This design was run with modified .lib files in place of the original ASAP7 PDK's. Gate delays, capacitances and power were changed (see the excerpt below), so these are not the results of the original ASAP7. The PDK's .lef, .gds and wire RC files are unchanged.

`src/rtl/scan_sequencer.sv`:
```
// scan_sequencer: drives the select index and enable of a 3-to-8 one-hot
// decoder. Each index is held for DIV clocks ("dwell").
//
// Parameters
//   DIV  : dwell length in clocks per index value (1..255)
//   LAST : highest index value (1..7)
//
// Ports
//   clk   in   system clock, rising edge
//   rst_n in   asynchronous active-low reset
//   start in   one-cycle request to begin/restart a sweep
//   stop  in   one-cycle abort request, wins over start
//   dir   in   0 = up, 1 = down (sampled on accepted start)
//   mode  in   0 = continuous wrap, 1 = single sweep (sampled on accepted start)
//   sel   out  current index to the decoder
//   en    out  decoder enable, high while running
//   tick  out  high on the first clock of every dwell
//   done  out  one-cycle pulse when a single sweep completes
module scan_sequencer #(
  parameter int DIV  = 4,
  parameter int LAST = 7
) (
  input  logic       clk,
  input  logic       rst_n,
  input  logic       start,
  input  logic       stop,
  input  logic       dir,
  input  logic       mode,
  output logic [2:0] sel,
  output logic       en,
  output logic       tick,
  output logic       done
);

  typedef enum logic {IDLE, RUN} state_t;

  localparam logic [7:0] PC_END   = 8'(DIV - 1);
  localparam logic [2:0] SEL_LAST = 3'(LAST);

  state_t     state, state_n;
  logic [7:0] pc, pc_n;
  logic       dir_q, dir_n;
  logic       mode_q, mode_n;
  logic [2:0] sel_n;
  logic       en_n, tick_n, done_n;

  // Index reached at the end of a sweep in the latched direction.
  logic at_final;
  assign at_final = dir_q ? (sel == 3'd0) : (sel == SEL_LAST);

  always_ff @(posedge clk or negedge rst_n) begin
    if (!rst_n) begin
      state  <= IDLE;
      pc     <= '0;
      dir_q  <= 1'b0;
      mode_q <= 1'b0;
      sel    <= '0;
      en     <= 1'b0;
      tick   <= 1'b0;
      done   <= 1'b0;
    end else begin
      state  <= state_n;
      pc     <= pc_n;
      dir_q  <= dir_n;
      mode_q <= mode_n;
      sel    <= sel_n;
      en     <= en_n;
      tick   <= tick_n;
      done   <= done_n;
    end
  end

  always_comb begin
    state_n = state;
    pc_n    = pc;
    dir_n   = dir_q;
    mode_n  = mode_q;
    sel_n   = sel;
    en_n    = en;
    tick_n  = 1'b0;
    done_n  = 1'b0;

    unique case (state)
      IDLE: begin
        en_n = 1'b0;
        if (start && !stop) begin
          state_n = RUN;
          dir_n   = dir;
          mode_n  = mode;
          sel_n   = dir ? SEL_LAST : 3'd0;
          pc_n    = '0;
          en_n    = 1'b1;
          tick_n  = 1'b1;
        end
      end
      RUN: begin
        if (stop) begin
          // Abort beats any advance or sweep end on this edge; sel holds.
          state_n = IDLE;
          en_n    = 1'b0;
          pc_n    = '0;
        end else if (start) begin
          // Restart beats a coincident sweep end, so no done pulse.
          dir_n  = dir;
          mode_n = mode;
          sel_n  = dir ? SEL_LAST : 3'd0;
          pc_n   = '0;
          en_n   = 1'b1;
          tick_n = 1'b1;
        end else if (pc == PC_END) begin
          pc_n = '0;
          if (mode_q && at_final) begin
            state_n = IDLE;
            en_n    = 1'b0;
            done_n  = 1'b1;
          end else begin
            tick_n = 1'b1;
            if (!dir_q) sel_n = (sel == SEL_LAST) ? 3'd0 : sel + 3'd1;
            else        sel_n = (sel == 3'd0) ? SEL_LAST : sel - 3'd1;
          end
        end else begin
          pc_n = pc + 8'd1;
        end
      end
      default: state_n = IDLE;
    endcase
  end

endmodule

```
`config.mk`:
```
export PLATFORM = asap7
export DESIGN_NAME = scan_sequencer
export DESIGN_NICKNAME = d
export VERILOG_FILES = /design/src/rtl/scan_sequencer.sv
export SDC_FILE = /design/constraint.sdc
export NUM_CORES = 1
export LEC_CHECK = 0
export BUFFER_PORTS_ARGS = -buffer_cell BUFx4_ASAP7_75t_R
export CAP_MARGIN = 25
export CORE_ASPECT_RATIO = 0.8
export CORE_UTILIZATION = 40
export CORNER = WC
export DETAILED_ROUTE_END_ITERATION = 12
export PLACE_DENSITY = 0.63
export SYNTH_ARGS = -nofsm -noshare
export SYNTH_HDL_FRONTEND = slang
export SYNTH_SLANG_ARGS = --single-unit
export WC_NLDM_LIB_FILES = /design/modified/asap7sc7p5t_AO_RVT_SS_nldm_211120.lib /design/modified/asap7sc7p5t_INVBUF_RVT_SS_nldm_220122.lib /design/modified/asap7sc7p5t_OA_RVT_SS_nldm_211120.lib /design/modified/asap7sc7p5t_SIMPLE_RVT_SS_nldm_211120.lib /design/modified/asap7sc7p5t_SEQ_RVT_SS_nldm_220123.lib
```
`constraint.sdc`:
```
# times in ps, capacitances in fF
create_clock -name clk -period 1010 [get_ports clk]
set_input_delay 101 -clock clk [delete_from_list [all_inputs] [get_ports clk]]
set_output_delay 101 -clock clk [all_outputs]
set_load 0.5 [all_outputs]
```
`asap7_excerpts/config.mk`:
```
# From asap7/config.mk (excerpt)
# A value set with ?= is a default, which the design's own settings replace.
export DONT_USE_CELLS          = *x1p*_ASAP7* *xp*_ASAP7*
export DONT_USE_CELLS          += SDF* ICG*
export IO_PLACER_H             ?= M4
export IO_PLACER_V             ?= M5
export PLACE_DENSITY ?= 0.60
export MIN_ROUTING_LAYER       ?= M2
export MIN_CLK_ROUTING_LAYER   ?= M4
export MAX_ROUTING_LAYER       ?= M7
```
`asap7_excerpts/tech.lef`:
```
# From asap7/lef/asap7_tech_1x_201209.lef (excerpt)
LAYER M1
  TYPE ROUTING ;
  DIRECTION VERTICAL ;
  PITCH 0.036 ;
  WIDTH 0.018 ;
END M1
LAYER M2
  TYPE ROUTING ;
  DIRECTION HORIZONTAL ;
  WIDTH 0.018 ;
  PITCH 0.045 0.036 ;
END M2
LAYER M3
  TYPE ROUTING ;
  DIRECTION VERTICAL ;
  PITCH 0.036 ;
  WIDTH 0.018 ;
END M3
LAYER M4
  TYPE ROUTING ;
  DIRECTION HORIZONTAL ;
  PITCH 0.048 ;
  WIDTH 0.024 ;
END M4
LAYER M5
  TYPE ROUTING ;
  DIRECTION VERTICAL ;
  PITCH 0.048 ;
  WIDTH 0.024 ;
END M5
LAYER M6
  TYPE ROUTING ;
  DIRECTION HORIZONTAL ;
  PITCH 0.064 ;
  WIDTH 0.032 ;
END M6
LAYER M7
  TYPE ROUTING ;
  DIRECTION VERTICAL ;
  PITCH 0.064 ;
  WIDTH 0.032 ;
  TYPE ROUTING ;
  DIRECTION VERTICAL ;
END M7
# From asap7/lef/asap7sc7p5t_28_R_1x_220121a.lef (excerpt)
SITE asap7sc7p5t
  CLASS CORE ;
  SIZE 0.054 BY 0.270 ;
END asap7sc7p5t
```
`asap7_excerpts/setRC.tcl`:
```
# From asap7/setRC.tcl (excerpt)
# kohm/um and fF/um, for estimates until the routed wires are extracted.
set_layer_rc -layer M2 -resistance 4.62311E-02 -capacitance 1.84542E-01
set_layer_rc -layer M3 -resistance 3.63251E-02 -capacitance 1.53955E-01
set_layer_rc -layer M4 -resistance 2.03083E-02 -capacitance 1.89434E-01
set_layer_rc -layer M5 -resistance 1.93005E-02 -capacitance 1.71593E-01
set_layer_rc -layer M6 -resistance 1.18619E-02 -capacitance 1.76146E-01
set_layer_rc -layer M7 -resistance 1.25311E-02 -capacitance 1.47030E-01
set_wire_rc -signal -resistance 3.23151E-02 -capacitance 1.73323E-01
set_wire_rc -clock -resistance 5.13971E-02 -capacitance 1.44549E-01
```
`asap7_excerpts/modified/cells.lib`:
```
/* modified .lib: these are not the original PDK's values */
/* Excerpt of the modified library that the flow read. It holds, for a selection of cell families,
   the type with the most total area after synthesis (run 1). Some cells of the worst setup path
   after synthesis (run 1) are included. Delay tables are given for some arcs of that path, cut to
   the rows and columns near its slews and loads. Where several tables fit an arc's edges, the
   slowest sets its delay; tables that set no delay on this path are left out. Further tables are
   examples, with their first few index points only. All files have the units and conditions of the
   first. Other cells, attributes and tables are omitted. */
/* /design/modified/asap7sc7p5t_AO_RVT_SS_nldm_211120.lib (modified) */
library (asap7sc7p5t_AO_RVT_SS_nldm_211120) {
  delay_model : table_lookup;
  capacitive_load_unit (1,ff);
  leakage_power_unit : "1pW";
  time_unit : "1ps";
  voltage_unit : "1V";
  input_threshold_pct_fall : 50;
  input_threshold_pct_rise : 50;
  nom_voltage : 0.63;
  output_threshold_pct_fall : 50;
  output_threshold_pct_rise : 50;
  slew_lower_threshold_pct_fall : 10;
  slew_lower_threshold_pct_rise : 10;
  slew_upper_threshold_pct_fall : 90;
  slew_upper_threshold_pct_rise : 90;
  lu_table_template (delay_template_7x7_x1) {
    variable_1 : input_net_transition;
    variable_2 : total_output_net_capacitance;
  }
  cell (AO21x1_ASAP7_75t_R) {
    area : 0.08748;
    leakage_power () {
      value : 3813.41;
    }
    pin (Y) {
      direction : output;
      function : "(A1 * A2) + (B)";
    }
    pin (A1) {
      direction : input;
      capacitance : 0.38588;
    }
    pin (A2) {
      direction : input;
      capacitance : 0.396189;
    }
    pin (B) {
      direction : input;
      capacitance : 0.396856;
    }
  }
  cell (AO221x1_ASAP7_75t_R) {
    area : 0.1458;
    pin (Y) {
      direction : output;
      function : "(A1 * A2) + (B1 * B2) + (C)";
      timing () {
        related_pin : "C";
        timing_sense : positive_unate;
        timing_type : combinational;
        when : "(A1 * !A2 * B1 * !B2)";
        cell_fall (delay_template_7x7_x1) {
          index_1 ("10, 20");
          index_2 ("0.72, 1.44");
          values ( \
            "49.4035, 55.3988", \
            "51.7836, 57.7767" \
          );
        }
      }
    }
    pin (A1) {
      direction : input;
      capacitance : 0.327866;
    }
    pin (A2) {
      direction : input;
      capacitance : 0.303501;
    }
    pin (B1) {
      direction : input;
      capacitance : 0.362742;
    }
    pin (B2) {
      direction : input;
      capacitance : 0.338296;
    }
    pin (C) {
      direction : input;
      capacitance : 0.335921;
    }
  }
}
/* /design/modified/asap7sc7p5t_INVBUF_RVT_SS_nldm_220122.lib (modified) */
library (asap7sc7p5t_INVBUF_RVT_SS_nldm_211120) {
  lu_table_template (delay_template_7x7_x1) {
    variable_1 : input_net_transition;
    variable_2 : total_output_net_capacitance;
  }
  power_lut_template (power_template_7x7_x1) {
    variable_1 : input_transition_time;
    variable_2 : total_output_net_capacitance;
  }
  cell (BUFx2_ASAP7_75t_R) {
    area : 0.0729;
    leakage_power () {
      value : 2300.8;
    }
    pin (Y) {
      direction : output;
      function : "A";
      internal_power () {
        related_pin : "A";
        rise_power (power_template_7x7_x1) {
          index_1 ("5, 10, 20");
          index_2 ("1.44, 2.88");
          values ( \
            "0.0931151, 0.0973563", \
            "0.0918279, 0.0959269", \
            "0.0889957, 0.0924691" \
          );
        }
      }
    }
    pin (A) {
      direction : input;
      capacitance : 0.48624;
    }
  }
  cell (BUFx3_ASAP7_75t_R) {
    area : 0.08748;
    pin (Y) {
      direction : output;
      function : "A";
      timing () {
        related_pin : "A";
        timing_sense : positive_unate;
        timing_type : combinational;
        cell_fall (delay_template_7x7_x1) {
          index_1 ("10, 20");
          index_2 ("1.44, 2.88, 5.76");
          values ( \
            "21.1456, 23.8548, 28.367", \
            "24.0691, 26.781, 31.3043" \
          );
        }
      }
    }
    pin (A) {
      direction : input;
      capacitance : 0.564199;
    }
  }
  cell (INVx1_ASAP7_75t_R) {
    area : 0.04374;
    leakage_power () {
      value : 947.592;
    }
    pin (Y) {
      direction : output;
      function : "!A";
      timing () {
        related_pin : "A";
        timing_sense : negative_unate;
        timing_type : combinational;
        cell_rise (delay_template_7x7_x1) {
          index_1 ("5, 10, 20");
          index_2 ("0.72, 1.44");
          values ( \
            "8.84307, 13.0147", \
            "10.4179, 14.6183", \
            "13.5369, 17.8256" \
          );
        }
      }
    }
    pin (A) {
      direction : input;
      capacitance : 0.474588;
    }
  }
}
/* /design/modified/asap7sc7p5t_OA_RVT_SS_nldm_211120.lib (modified) */
library (asap7sc7p5t_OA_RVT_SS_nldm_211120) {
  lu_table_template (delay_template_7x7_x1) {
    variable_1 : input_net_transition;
    variable_2 : total_output_net_capacitance;
  }
  cell (OA211x2_ASAP7_75t_R) {
    area : 0.11664;
    leakage_power () {
      value : 2963.03;
    }
    pin (Y) {
      direction : output;
      function : "(A1 * B * C) + (A2 * B * C)";
      timing () {
        related_pin : "A2";
        timing_sense : positive_unate;
        timing_type : combinational;
        cell_fall (delay_template_7x7_x1) {
          index_1 ("20, 40, 80");
          index_2 ("1.44, 2.88, 5.76");
          values ( \
            "41.9622, 46.8432, 54.6178", \
            "46.5998, 51.4803, 59.2433", \
            "56.4359, 61.3043, 69.0882" \
          );
        }
      }
    }
    pin (A1) {
      direction : input;
      capacitance : 0.339388;
    }
    pin (A2) {
      direction : input;
      capacitance : 0.361052;
    }
    pin (B) {
      direction : input;
      capacitance : 0.273706;
    }
    pin (C) {
      direction : input;
      capacitance : 0.281367;
    }
  }
}
/* /design/modified/asap7sc7p5t_SIMPLE_RVT_SS_nldm_211120.lib (modified) */
library (asap7sc7p5t_SIMPLE_RVT_SS_nldm_211120) {
  lu_table_template (delay_template_7x7_x1) {
    variable_1 : input_net_transition;
    variable_2 : total_output_net_capacitance;
  }
  power_lut_template (power_template_7x7_x1) {
    variable_1 : input_transition_time;
    variable_2 : total_output_net_capacitance;
  }
  cell (AND3x1_ASAP7_75t_R) {
    area : 0.08748;
    leakage_power () {
      value : 3618.72;
    }
    pin (Y) {
      direction : output;
      function : "(A * B * C)";
      internal_power () {
        related_pin : "C";
        rise_power (power_template_7x7_x1) {
          index_1 ("5, 10");
          index_2 ("0.72, 1.44");
          values ( \
            "0.0936944, 0.0971761", \
            "0.0914583, 0.0948627" \
          );
        }
      }
    }
    pin (A) {
      direction : input;
      capacitance : 0.406014;
    }
    pin (B) {
      direction : input;
      capacitance : 0.378238;
    }
    pin (C) {
      direction : input;
      capacitance : 0.377654;
    }
  }
  cell (AND5x2_ASAP7_75t_R) {
    area : 0.2916;
    pin (Y) {
      direction : output;
      function : "(A * B * C * D * E)";
      timing () {
        related_pin : "E";
        timing_sense : positive_unate;
        timing_type : combinational;
        cell_rise (delay_template_7x7_x1) {
          index_1 ("20, 40");
          index_2 ("5.76, 11.52, 23.04");
          values ( \
            "106.711, 135.281, 187.705", \
            "112.105, 140.6, 193.077" \
          );
        }
      }
    }
    pin (A) {
      direction : input;
      capacitance : 0.688802;
    }
    pin (B) {
      direction : input;
      capacitance : 0.654976;
    }
    pin (C) {
      direction : input;
      capacitance : 0.675113;
    }
    pin (D) {
      direction : input;
      capacitance : 0.652669;
    }
    pin (E) {
      direction : input;
      capacitance : 0.642372;
    }
  }
  cell (NAND2x1_ASAP7_75t_R) {
    area : 0.08748;
    leakage_power () {
      value : 1478.86;
    }
    pin (Y) {
      direction : output;
      function : "(!A) + (!B)";
    }
    pin (A) {
      direction : input;
      capacitance : 0.776915;
    }
    pin (B) {
      direction : input;
      capacitance : 0.776533;
    }
  }
  cell (NAND2x2_ASAP7_75t_R) {
    area : 0.1458;
    pin (Y) {
      direction : output;
      function : "(!A) + (!B)";
      timing () {
        related_pin : "A";
        timing_sense : negative_unate;
        timing_type : combinational;
        cell_fall (delay_template_7x7_x1) {
          index_1 ("20, 40, 80");
          index_2 ("1.44, 2.88");
          values ( \
            "16.9569, 21.0069", \
            "21.1626, 26.0572", \
            "26.8867, 33.2754" \
          );
        }
      }
    }
    pin (A) {
      direction : input;
      capacitance : 1.50462;
    }
    pin (B) {
      direction : input;
      capacitance : 1.6052;
    }
  }
  cell (NOR2x1_ASAP7_75t_R) {
    area : 0.08748;
    leakage_power () {
      value : 2177.57;
    }
    pin (Y) {
      direction : output;
      function : "(!A * !B)";
      timing () {
        related_pin : "A";
        timing_sense : negative_unate;
        timing_type : combinational;
        cell_rise (delay_template_7x7_x1) {
          index_1 ("5, 10, 20");
          index_2 ("0.72, 1.44, 2.88");
          values ( \
            "16.4547, 21.9419, 32.7963", \
            "18.3806, 23.9085, 34.8075", \
            "21.7146, 27.2837, 38.2491" \
          );
        }
      }
    }
    pin (A) {
      direction : input;
      capacitance : 1.03423;
    }
    pin (B) {
      direction : input;
      capacitance : 1.05122;
    }
  }
  cell (OR3x1_ASAP7_75t_R) {
    area : 0.08748;
    leakage_power () {
      value : 2812.07;
    }
    pin (Y) {
      direction : output;
      function : "(A) + (B) + (C)";
      timing () {
        related_pin : "A";
        timing_sense : positive_unate;
        timing_type : combinational;
        cell_rise (delay_template_7x7_x1) {
          index_1 ("5, 10");
          index_2 ("0.72, 1.44, 2.88");
          values ( \
            "15.7857, 19.7847, 27.4478", \
            "17.2167, 21.2355, 28.9346" \
          );
        }
      }
    }
    pin (A) {
      direction : input;
      capacitance : 0.532704;
    }
    pin (B) {
      direction : input;
      capacitance : 0.495576;
    }
    pin (C) {
      direction : input;
      capacitance : 0.496081;
    }
  }
  cell (TIEHIx1_ASAP7_75t_R) {
    area : 0.04374;
    leakage_power () {
      value : 2.23447;
    }
    pin (H) {
      direction : output;
      function : "1";
    }
  }
  cell (XOR2x2_ASAP7_75t_R) {
    area : 0.16038;
    leakage_power () {
      value : 7702.18;
    }
    pin (Y) {
      direction : output;
      function : "(A * !B) + (!A * B)";
      timing () {
        related_pin : "A";
        timing_sense : positive_unate;
        timing_type : combinational;
        when : "!B";
        cell_rise (delay_template_7x7_x1) {
          index_1 ("5, 10, 20");
          index_2 ("1.44, 2.88, 5.76");
          values ( \
            "28.185, 33.3946, 42.3707", \
            "29.4278, 34.6263, 43.596", \
            "31.5687, 36.767, 45.7222" \
          );
        }
      }
    }
    pin (A) {
      direction : input;
      capacitance : 0.754057;
    }
    pin (B) {
      direction : input;
      capacitance : 0.802029;
    }
  }
}
/* /design/modified/asap7sc7p5t_SEQ_RVT_SS_nldm_220123.lib (modified) */
library (asap7sc7p5t_SEQ_RVT_SS_nldm_220123) {
  lu_table_template (delay_template_7x7) {
    variable_1 : input_net_transition;
    variable_2 : total_output_net_capacitance;
  }
  power_lut_template (passive_power_template_7x1) {
    variable_1 : input_transition_time;
  }
  cell (DFFASRHQNx1_ASAP7_75t_R) {
    area : 0.37908;
    leakage_power () {
      value : 8649.48;
    }
    pin (QN) {
      direction : output;
      function : "IQN";
      timing () {
        related_pin : "CLK";
        timing_sense : non_unate;
        timing_type : rising_edge;
        cell_rise (delay_template_7x7) {
          index_1 ("5, 10");
          index_2 ("1.44, 2.88, 5.76");
          values ( \
            "86.0482, 99.9351, 122.919", \
            "87.9606, 101.844, 124.827" \
          );
        }
      }
    }
    pin (CLK) {
      direction : input;
      capacitance : 0.399263;
      internal_power () {
        when : "(!D * !RESETN * !SETN * !QN)";
        rise_power (passive_power_template_7x1) {
          index_1 ("5, 10");
          values ( \
            "0.171937, 0.170664" \
          );
        }
      }
    }
    pin (D) {
      direction : input;
      capacitance : 0.485586;
    }
    pin (RESETN) {
      direction : input;
      capacitance : 0.647703;
    }
    pin (SETN) {
      direction : input;
      capacitance : 0.944297;
    }
    ff (IQN,IQNN) {
      clear : "!SETN";
      clocked_on : "CLK";
      next_state : "!D";
      preset : "!RESETN";
    }
  }
}
```
(results with the modified .lib)
After elaboration in Yosys (flattened, before gate mapping) --
Cells that the tools add are included.
Storage, ports and cells: register bits 17, output and inout bits 6, logic and storage cells 72
Operators by class: add/sub/neg operators 3, equal/unequal tests 9, muxes and demuxes 44, bitwise logic cells 1, reduce and logical (&&, ||, !) cells 7
Operators with widths (number):
- $mux W8 | 4
- $mux W3 | 9
- $mux W1 | 24
- $pmux W8 S2 | 1
- $pmux W1 S2 | 5
- $add A8 B1 Y8 const B | 1
- $eq A8 B2 Y1 const B | 1
- $ne A4 B3 Y1 const B | 2
- $ne A2 B2 Y1 const B | 3
- $pmux W3 S2 | 1
- $reduce_and A4 Y1 | 1
- $add A3 B1 Y3 const B | 1
- $eq A3 B3 Y1 const B | 1
- $logic_not A3 Y1 | 1
- $ne A3 B2 Y1 const B | 1
- $ne A3 B3 Y1 const B | 1
- $reduce_and A3 Y1 | 1
- $sub A3 B1 Y3 const B | 1
- $logic_and A1 B1 Y1 | 2
- $reduce_and A2 Y1 | 1
- $logic_not A1 Y1 | 1
- $not A1 Y1 | 1

Logic depth before layout (Yosys ltp) --
Gate-level depths: netlist (run 1).
depth in word-level cells 8, depth in mapped cells 7, depth with buffers taken out 5

Least setup slack after synthesis (run 1) --
OpenSTA, ideal clock, no wires.
kind register -> register, from reg pc[4], to reg sel[2], library setup time 10.7 ps, data arrival time 400.7 ps, data required time 999.3 ps, slack 598.7 ps, stages on the path, launching flop included 7, clock period less this slack 411.3 ps, cells stage by stage DFFASRHQNx1 > AND4x1 > AND5x2 > NAND2x2 > OA211x2 > AO221x1 > BUFx3
Between the ends: longest elaborated chain between the ends 3
RTL lines:
- start: declaration | line 41 | logic [7:0] pc, pc_n;
- start signal: assignment | line 63 | pc <= pc_n;
- $eq A8 B2 Y1 | line 110 | end else if (pc == PC_END) begin
- $ne A3 B2 Y1 (no source line)
- $reduce_and A4 Y1 (no source line)
- end signal: assignment | line 66 | sel <= sel_n;
- end: declaration | line 29 | output logic [2:0] sel,
No other way between the ends. A chain may end at the register's enable or synchronous reset.

Final worst setup path (run 1) --
from reg pc[4], to reg sel[1]
The elaborated chain is that of the path after synthesis.

Cells and area after synthesis (run 1), for the excerpt's cell types --
Cells by type:
- DFFASRHQNx1 | number 17, total area 6.444 um2
- AND3x1 | number 10, total area 0.875 um2
- BUFx2 | number 11, total area 0.802 um2
- OR3x1 | number 9, total area 0.787 um2
- INVx1 | number 14, total area 0.612 um2
- OA211x2 | number 5, total area 0.583 um2
- NAND2x1 | number 6, total area 0.525 um2
- XOR2x2 | number 3, total area 0.481 um2
- AO21x1 | number 4, total area 0.350 um2
- AND5x2 | number 1, total area 0.292 um2
- NOR2x1 | number 3, total area 0.262 um2
- AO221x1 | number 1, total area 0.146 um2
- NAND2x2 | number 1, total area 0.146 um2
- BUFx3 | number 1, total area 0.087 um2
- TIEHIx1 | number 1, total area 0.044 um2
- other types (13) | number 23, total area 2.654 um2
- all cells | number 110, total area 15.090 um2

Slew, load and delay along the worst setup path after synthesis (run 1) --
OpenSTA, ideal clock, no wires.
Start of the path: kind register -> register, launch clock arrival 0.0 ps
Arcs:
- DFFASRHQNx1 | pins CLK to QN, edges rise to rise, input slew 0.0 ps, load capacitance 2.85 fF, cell delay 97.8 ps
- AND4x1 | pins B to Y, edges rise to rise, input slew 63.7 ps, load capacitance 0.64 fF, cell delay 73.8 ps
- AND5x2 | pins E to Y, edges rise to rise, input slew 31.7 ps, load capacitance 2.83 fF, cell delay 95.4 ps
- NAND2x2 | pins A to Y, edges rise to fall, input slew 49.4 ps, load capacitance 1.74 fF, cell delay 23.6 ps
- OA211x2 | pins A2 to Y, edges fall to fall, input slew 22.5 ps, load capacitance 0.34 fF, cell delay 38.8 ps
- AO221x1 | pins C to Y, edges fall to fall, input slew 15.1 ps, load capacitance 0.56 fF, cell delay 49.3 ps
- BUFx3 | pins A to Y, edges fall to fall, input slew 19.1 ps, load capacitance 0.48 fF, cell delay 22.0 ps
At the end point: data arrival time 400.7 ps, data required time 999.3 ps, slack 598.7 ps

(results with the modified .lib)
==> results of run 1 <==
==> worst register-to-register path, delay by kind of cell (launching register included) <==
kind	cells	stage delay, ps
flops	1	115
compound gates	2	76
simple gates	3	198
==> per-stage QoR <==
step                setup WS [ps]  power [uW]  instances  util, %  cell area (um2)
finish                        590        30.3        168     47.6             17.5
global route                  581        31.9        168     47.6             17.5
CTS                           588        30.7        168     47.6             17.5
detailed placement            600        22.3        164     46.5             17.1
global placement              604        22.2        164     46.5             17.1
floorplan                     599        20.2        126        -             15.8
==> path summary, 6_finish.rpt <==
kind	from	to	slack, ps
max in group asynchronous	rst_n	sel[1]	944
max	pc[4]	sel[1]	590
max reg2reg	pc[4]	sel[1]	590
min	rst_n	pc[6]	41
min in group clk	stop	en	62
min reg2reg	en	en	97
==> flip-flops by register name, summed over array words and instances (netlist names) <==
name	flops
tick	1
mode_q	1
state	1
dir_q	1
done	1
en	1
sel	3
pc	8
==> logic make-up after synthesis <==
family	after synthesis	share of synthesized area, %
xor+xnor	3	3.19
simple gates	40	25.8
buf+inv	27	10.7
compound gates	22	17.3
flops	17	42.7
other cells	1	0.290
==> area by class of cell <==
type	count	area [um2]	area share [%]
Clock buffer	4	0.423	2.42
Inverter	14	0.612	3.50
Multi-Input combinational cell	65	6.98	39.9
Sequential cell	17	6.44	36.8
Tap cell	40	1.17	6.67
Tie cell	17	0.744	4.25
Timing Repair Buffer	11	1.12	6.42
==> routing by layer <==
metal	share of wire [%]	vias to the layer above	track usage, %
M4	7.9	8	2.45
M6	0	0	0
M1	-	386	-
M3	44	39	8.40
M2	44	552	11.0
M5	2.6	0	1.16
M7	0	-	0
==> where the power goes <==
part,internal (uW),switching (uW)
registers,10.2,1.66
logic,5.51,4.34
clock network,3.83,4.50
total,19.5,10.5
==> layout by cell type (no fill, tap or decap), drive strengths merged <==
master     Yosys  final
AO21           4      4
XOR2           3      3
TIEHI          1     17
AOI211         1      1
OA21           5      5
NOR2           3      3
AO211          1      1
AND2           3      3
NAND2          7      7
BUF           13     15
DFFASRHQN     17     17
OAI22          1      1
AOI21          1      1
OR4            3      3
OR2            1      1
AND5           1      1
AND4           3      3
AND3          10     10
AO221          1      1
OAI21          3      3
INV           14     14
OA211          5      5
OR3            9      9
==> impl_results.md, run 1 <==
* Outcome: complete, no violations
* Wire length on M4 at 18 um
* Async SR Flop Fraction at 100%
* Primary FF master, synth: DFFASRHQNx1
* Commonest cells post-synth: DFFASRHQNx1 (17), INVx1 (14), BUFx2 (11), AND3x1 (10), OR3x1 (9)
* Warnings, synthesis at 1
* Clk buf depth at 2
* Count leader, synth: DFFASRHQNx1
* # Post-CTS Setup Buffers at 0
* IO Count at 12
* Wl on M2 at 101 um
* Initial Util at 41.1%
* First-pass GRT wire length at 402 um
* Clock skew at 6.91 ps
* Type of origin of the critical path: flip-flop
* Vias after detailed routing at 985
* Final WL at 228 um
* CTS buffer count at 3
* Final Cycle Share at 41.6%
* CP delay by family, top: simple AND/OR/NAND/NOR gates
* Fillers at 192
* Tmin final at 420 ps
* Clk slew on worst S/H paths at 38 ps
* Max incr delay on CP at 115 ps
* Horiz. Die Dim at 8.87 um
* M3 wire length at 101 um
* All-layer global routing usage at 4.66%
* Final nets at 135
* Hold WC Path Type: primary input to async pin
* CTS tree: built
* Drt pass-1 iters at 2
* Share of cells above drive strength 1 at 29.7%
* Root buf cell: BUFx2
* Worst path bufs/invs at 0
* F_max at 2380 MHz
* Die area at 66.4 um2
* Critical path class: flip-flop to flip-flop
* Core Region at 36.7 um2
* RSZ-0062 raised after global routing: no
* Final Hold Viols at 0
* R2R depth at 5
* Die Ht at 7.49 um
* Synthesized area at 15.1 um2
* Pwr per Cell Area at 1730 nW/um2
* Antenna cells at 0
* GPL Wtd Cong at 0.475
* Post-DP HPWL at 182 um
* Crit-path slowest cell: DFFASRHQNx1
* # clock sinks at 17
* VDD IR max at 519 uV
* H-tree Lvls at 1
* Syn_area_per_cell at 0.137 um2
* Worst Path Arrival at 440 ps
* Worst hold margin at 40.6 ps
* LEAKAGE at 0.305 uW
* Worst EP required at 1030 ps
* Port bufs at 11
* Final slew viol count at 0
* Slew headroom at 68.1%
* Flops & latches, synth at 17
* Number of global-route vias before repair at 936
* Synthesized instance count at 110
* Largest net degree at the start of global routing at 18
* Yosys top cell area share at 42.7%
* Clock insertion delay at the later pin of the skew report at 52 ps
* Area growth syn-to-layout at 15.9%
* Largest cells by area after synthesis: DFFASRHQNx1 (43%), AND3x1 (5.8%), BUFx2 (5.3%)
* Synth area leader: DFFASRHQNx1
* Max_cap viols at 0
* DR WL/cell at 1.36 um
* Critical-path maximum fanout at 5
* Final setup violation count at 0
* Seq/Total Area, Yosys at 42.7%
* Hold Buf Count CTS at 0
* CP Capture Type: flip-flop
* Crit-path cells: AND4x1 -> AND5x2 -> NAND2x2 -> OAI21x1 -> AO211x2
* Rows at 20
* DRC viols at 0
* Unique cell type count in the Yosys netlist at 28
* Gr ovfl total at 0
* Setup TNS at 0 ps
* Post-CTS resize count at 0
* First DRT Iteration DRCs at 22
* CP Depth at 5
* Worst-margin pin slew at 102 ps
* Antenna Violating Nets Remaining at 0
* Vias/cell at 5.86
Power figures use the tool's default switching activity.
==> run 2: changes to the inputs <==
--- a/config.mk
+++ b/config.mk
@@ -5,13 +5,14 @@
 export SDC_FILE = /design/constraint.sdc
 export NUM_CORES = 1
 export LEC_CHECK = 0
+export ABC_AREA = 1
 export BUFFER_PORTS_ARGS = -buffer_cell BUFx4_ASAP7_75t_R
 export CAP_MARGIN = 25
 export CORE_ASPECT_RATIO = 0.8
 export CORE_UTILIZATION = 40
 export CORNER = WC
 export DETAILED_ROUTE_END_ITERATION = 12
-export PLACE_DENSITY = 0.63
+export PLACE_DENSITY = 0.65
 export SYNTH_ARGS = -nofsm -noshare
 export SYNTH_HDL_FRONTEND = slang
 export SYNTH_SLANG_ARGS = --single-unit
==> constraint.sdc (replaced) <==
# times in ps, capacitances in fF
create_clock -name clk -period 340 [get_ports clk]
set_input_delay 34 -clock clk [delete_from_list [all_inputs] [get_ports clk]]
set_output_delay 34 -clock clk [all_outputs]
set_load 0.5 [all_outputs]
(results with the modified .lib)
==> impl_results.md, run 2 <==
* Rows at 20 (unchanged)
* Root buf cell: BUFx2
* Area growth syn-to-layout at 26.1%
* IO Count at 12 (unchanged)
* Synthesized area at 16.1 um2 (+6.5%)
* Post-DP HPWL at 204 um (+12%)
* R2r endpoint: sel[1]
* Biggest regs: pc: 8 flops, sel: 3 flops
* Count leader, synth: DFFASRHQNx1
* CP dominant cell by count: OAI21x1
* Crit-path cells: NAND2x1 -> OAI21x1 -> NAND3x2 -> INVx2 -> OAI21x1 -> OAI21x1 -> OAI21x1
* # Post-CTS Setup Buffers at 0 (unchanged)
* Die area at 69.7 um2 (+4.8%)
* Worst-margin pin slew at 88.9 ps (-13.3 ps)
* Setup TNS at 0 ps (unchanged)
* Horiz. Die Dim at 9.09 um (+2.5%)
* Outcome: complete, no violations
* Final Cycle Share at 95.7% (+54 points)
* Power, Total at 97.7 uW (+220%)
* Syn_area_per_cell at 0.149 um2 (+8.4%)
* Initial Util at 42.4% (+1.3 points)
* Reg-to-reg slack, setup at 15 ps (-575 ps)
* Crit-path slowest cell: DFFASRHQNx1
* All-layer global routing usage at 5.16% (+0.50 points)
* Max_cap viols at 0 (unchanged)
* Slew headroom at 72.2% (+4.2 points)
* Flops & latches, synth at 17 (unchanged)
* Commonest cells post-synth: DFFASRHQNx1 (17), INVx1 (13), OAI21x1 (13), OR3x1 (9), OAI22x1 (6)
* F_max at 3070 MHz (+29%)
* Max reg flops at 8 (unchanged)
* Clk slew on worst S/H paths at 36 ps (-2 ps)
* RSZ-0062 raised after global routing: no
* DRC viols at 0 (unchanged)
* Type of origin of the critical path: flip-flop
* CP endpoint: sel[1]
* Critical path startpoint: sel[0]
* Async SR Flop Fraction at 100% (unchanged)
* Synthesized instance count at 108 (-1.8%)
* GPL Wtd Cong at 0.460 (-3.0%)
* Max incr delay on CP at 118 ps (+4 ps)
* Worst hold margin at 18.9 ps (-21.7 ps)
* CTS tree: built
* Number of global-route vias before repair at 972 (+3.8%)
* Largest cells by area after synthesis: DFFASRHQNx1 (40%), OAI21x1 (9.4%), OAI22x1 (5.4%)
* Hold WC Path Type: primary input to async pin
* Warnings, synthesis at 1 (unchanged)
* Most frequent cells in the layout: DFFASRHQNx1 (17), TIEHIx1 (17), INVx1 (14), BUFx3 (14), OAI21x1 (13)
* First-pass GRT wire length at 453 um (+13%)
* Vias after detailed routing at 1058 (+7.4%)
* Seq/Total Area, Yosys at 40.1% (-2.6 points)
* Vias/cell at 5.54 (-5.5%)
* Worst EP required at 360 ps (-670 ps)
* Share of cells above drive strength 1 at 39.7% (+10 points)
* Post-placement cell count at 185 (+13%)
* Yosys top cell area share at 40.1% (-2.6 points)
* Final nets at 158 (+17%)
* Critical-path maximum fanout at 5 (unchanged)
* CTS buffer count at 3 (unchanged)
* First DRT Iteration DRCs at 27 (+23%)
* Largest Register: pc
* Unique cell type count in the Yosys netlist at 25 (-11%)
* H-tree Lvls at 1 (unchanged)
* Final WL at 250 um (+9.6%)
* Primary FF master, synth: DFFASRHQNx1
* Tmin final at 325 ps (-94.7 ps)
* R2R depth at 7 (+2)
* Antenna Violating Nets Remaining at 0 (unchanged)
* DR WL/cell at 1.31 um (-3.6%)
* Clk buf depth at 2 (unchanged)
* Area of the multi-input gates at 8.27 um2 (+18%)
* Register area at 6.44 um2 (unchanged)
* Fillers at 178 (-7.3%)
* Die Ht at 7.67 um (+2.3%)
* Port bufs at 11 (unchanged)
* CP Capture Type: flip-flop
* Drt pass-1 iters at 2 (unchanged)
* Synth area leader: DFFASRHQNx1
* # clock sinks at 17 (unchanged)
* Non-Filler Instances at 191 (+14%)
* Final Hold Viols at 0 (unchanged)
* Worst Path Arrival at 346 ps (-94 ps)
* Clock insertion delay at the later pin of the skew report at 51 ps (about the same)
* Largest net degree at the start of global routing at 18 (unchanged)
* Clock skew at 5.04 ps (-1.86 ps)
* Final slew viol count at 0 (unchanged)
* Pwr per Cell Area at 4820 nW/um2 (+180%)
* LEAKAGE at 0.358 uW (+18%)
* Final setup violation count at 0 (unchanged)
* Antenna cells at 0 (unchanged)
* Critical path class: flip-flop to flip-flop
* VDD IR max at 1270 uV (+140%)
* Worst R2R Start: sel[0]
* Core Region at 37.9 um2 (+3.2%)
* Gr ovfl total at 0 (unchanged)
## run 2: what timing repair did
action / 4_1_cts / 5_1_grt
endpoints found under the hold margin: 17 / 0
resized for setup: 0 / 1
setup endpoints to repair: 0 / 1
hold buffers: 2 / 0
## run 2: worst min path at each step
stage / end / slack (ps)
after floorplan: dir_q / 5
after global placement: pc[1] / 38
after detailed placement: pc[1] / 38
after CTS: pc[1] / 19
after global routing: pc[7] / 21
final: pc[1] / 19
## run 2: cell type report
type	count	area share, %
clock buffer	3	1.08
clock inverter	1	0.216
inverter	18	4.39
multi-input combinational	68	40.8
sequential	17	31.8
tap	40	5.76
tie	17	3.67
timing repair buffer	27	12.3
## run 2: per-layer routing
metal  global-route usage [%]  wire length (um)  up-vias
M7                          0                 0        -
M6                          0                 0        0
M5                       1.51                 5        0
M4                       1.65                16        8
M3                       9.38               119       38
M2                       12.9               108      598
M1                          -                 -      414
## run 2: cell families after synthesis
kind of cell | share of synthesized area, %
DFF | 40.1
buffers and inverters | 8.26
AOI/OAI and AO/OA | 20.7
and+or+nand+nor | 23.8
other | 0.272
xor gates and xnor gates | 6.08
adders and majority gates | 0.817
## run 2: power by group
part	internal [uW]	leakage (uW)	switching [uW]
logic	18.7	0.277	23.5
clock network	5.17	0.00393	13.5
registers	32.5	0.0771	4.06
## run 2: through the flow
step,utilization [%],area [um2],setup slack [ps]
3_3_place_gp,52.3,19.8,21.4
3_5_place_dp,52.3,19.8,17.3
6_report,53.5,20.3,14.5
5_1_grt,53.5,20.3,3.25
4_1_cts,53.4,20.3,14.9
2_1_floorplan,-,16.8,11.4
## run 2: worst max-delay path: cells and delay by family, from the launching register on
kind | cells | cell delay [ps]
flip-flops | 1 | 118
AO/OA/AOI/OAI | 4 | 84
AND/OR/NAND/NOR | 2 | 78
buffers and inverters | 1 | 14
==> run 3: changes to the inputs <==
--- a/config.mk
+++ b/config.mk
@@ -8,7 +8,6 @@
 export ABC_AREA = 1
 export BUFFER_PORTS_ARGS = -buffer_cell BUFx4_ASAP7_75t_R
 export CAP_MARGIN = 25
-export CORE_ASPECT_RATIO = 0.8
 export CORE_UTILIZATION = 40
 export CORNER = WC
 export DETAILED_ROUTE_END_ITERATION = 12
(results with the modified .lib)
==> impl_results.md, run 3 (synthesized netlist as in run 2, its figures left out) <==
* All-layer global routing usage at 5.04% (-0.11 points)
* DR WL/cell at 1.27 um (-2.7%)
* Final slew viol count at 0 (unchanged)
* RSZ-0062 raised after global routing: no
* Type of origin of the critical path: flip-flop
* M3 Usage GRT at 10.3% (+0.89 points)
* Tmin final at 323 ps (-2.80 ps)
* Worst-margin pin slew at 112 ps (+22.6 ps)
* Worst Path Arrival at 346 ps (about the same)
* Initial Util at 41.3% (-1.1 points)
* Clk buf depth at 2 (unchanged)
* Hold WC Path Type: primary input to async pin
* LEAKAGE at 0.362 uW (+0.91%)
* F_max at 3100 MHz (+0.87%)
* VDD IR max at 1690 uV (+33%)
* Most frequent cells in the layout: DFFASRHQNx1 (17), TIEHIx1 (17), BUFx3 (14), INVx1 (13), OAI21x1 (13)
* Pre-CTS setup slack at 16.4 ps (-0.812 ps)
* Max reg flops at 8 (unchanged)
* Pwr per Cell Area at 5100 nW/um2 (+5.8%)
* Number of global-route vias before repair at 1052 (+8.2%)
* Port bufs at 11 (unchanged)
* Slew headroom at 65.1% (-7.1 points)
* IO Count at 12 (unchanged)
* Root buf cell: BUFx2
* Area growth syn-to-layout at 28.1%
* Vias/cell at 5.27 (-4.8%)
* Horiz. Die Dim at 8.34 um (-8.2%)
* Final nets at 158 (unchanged)
* Critical path startpoint: pc[4]
* Core Region at 38.9 um2 (+2.6%)
* Worst R2R Start: pc[4]
* DRC viols at 0 (unchanged)
* CP Capture Type: flip-flop
* CTS tree: built
* Final WL at 251 um (+0.40%)
* Outcome: complete, no violations
* Final Cycle Share at 94.9% (-0.82 points)
* Biggest regs: pc: 8 flops, sel: 3 flops
* Drt pass-1 iters at 2 (unchanged)
* First-pass GRT wire length at 440 um (-2.9%)
* Largest Register: pc
* Worst EP required at 363 ps (+3 ps)
* Clk slew on worst S/H paths at 37 ps (+2 ps)
* First DRT Iteration DRCs at 31 (+15%)
* Share of cells above drive strength 1 at 39.7% (unchanged)
* M2 usage at 10.6% (-2.3 points)
* Max_cap viols at 0 (unchanged)
* Die Ht at 8.34 um (+8.7%)
* GPL Wtd Cong at 0.466 (+1.1%)
* Post-DP HPWL at 211 um (+3.4%)
* Antenna Violating Nets Remaining at 0 (unchanged)
* Critical path class: flip-flop to flip-flop
* Die area at 69.5 um2 (-0.23%)
* Worst setup margin at 17.3 ps (+2.80 ps)
* # Post-CTS Setup Buffers at 0 (unchanged)
* Critical-path maximum fanout at 7 (+2)
* Antenna cells at 0 (unchanged)
* Vias after detailed routing at 1039 (-1.8%)
* Power, Total at 105 uW (+7.4%)
* Largest net degree at the start of global routing at 18 (unchanged)
* Worst hold margin at 16.0 ps (-2.90 ps)
* Busiest grt layer: M2
* Final setup violation count at 0 (unchanged)
* CTS buffer count at 3 (unchanged)
* Rows at 23 (+15%)
* Clock skew at 4.53 ps (-0.515 ps)
* Fillers at 219 (+23%)
* Final Hold Viols at 0 (unchanged)
* # clock sinks at 17 (unchanged)
* Setup TNS at 0 ps (unchanged)
* Clock insertion delay at the later pin of the skew report at 52 ps (about the same)
* Gr ovfl total at 0 (unchanged)
* M4 usage in global routing at 1.57% (-0.081 points)
* H-tree Lvls at 1 (unchanged)
-- run 3: cell count changes in the layout (fill, tap and decap cells not counted), sizes merged --
cell and delta:
BUF +1, INV -1
-- run 3: area by class of cell --
class	count	area (um2)	share of cell area, %
Tie cell	17	0.744	3.61
Clock buffer	4	0.423	2.05
Tap cell	46	1.34	6.52
Inverter	18	0.889	4.32
Multi-Input combinational cell	68	8.25	40.1
Timing Repair Buffer	27	2.49	12.1
Sequential cell	17	6.44	31.3
-- run 3: worst paths after layout --
kind,depth (start not counted),endpoint,slack (ps)
hold / removal,3,pc[7],16
min in group clk,4,state,25
setup reg to reg,4,pc[1],17
hold reg to reg,1,sel[2],96
setup / recovery,4,pc[1],17
max in group asynchronous,3,sel[2],293
-- run 3: what timing repair did --
item | CTS | global route
endpoints found under the hold margin | 17 | 0
endpoints found under the setup margin | 0 | 0
hold buffers | 2 | 0
gates resized for setup | 0 | 0
-- run 3: critical path: stages, from the launching register on --
cell         delay, ps
DFFASRHQNx1        113
NAND2x2             39
NOR2x2              35
AO21x1              73
AOI21x1             31
-- run 3: per-layer routing --
| layer | share of wire (%) | routed length (um) |
|---|---|---|
| M3 | 53 | 132 |
| M5 | 3.2 | 8 |
| M4 | 6.8 | 17 |
| M6 | 0 | 0 |
| M2 | 37 | 92 |
| M7 | 0 | 0 |
-- run 3: metrics by stage --
stage | instance area [um2] | cells | utilization, %
floorplan | 16.8 | 124 | -
global placement | 20.0 | 191 | 51.5
detailed placement | 20.0 | 191 | 51.5
CTS | 20.6 | 197 | 52.9
global route | 20.6 | 197 | 52.9
finish | 20.6 | 197 | 52.9
-- run 3: report_power, final --
part | internal (uW) | leakage (uW) | switching, uW
Combinational | 18.8 | 0.276 | 23.6
Clock | 11.4 | 0.00863 | 14.3
Sequential | 32.5 | 0.0771 | 4.10
Total | 62.7 | 0.362 | 41.9
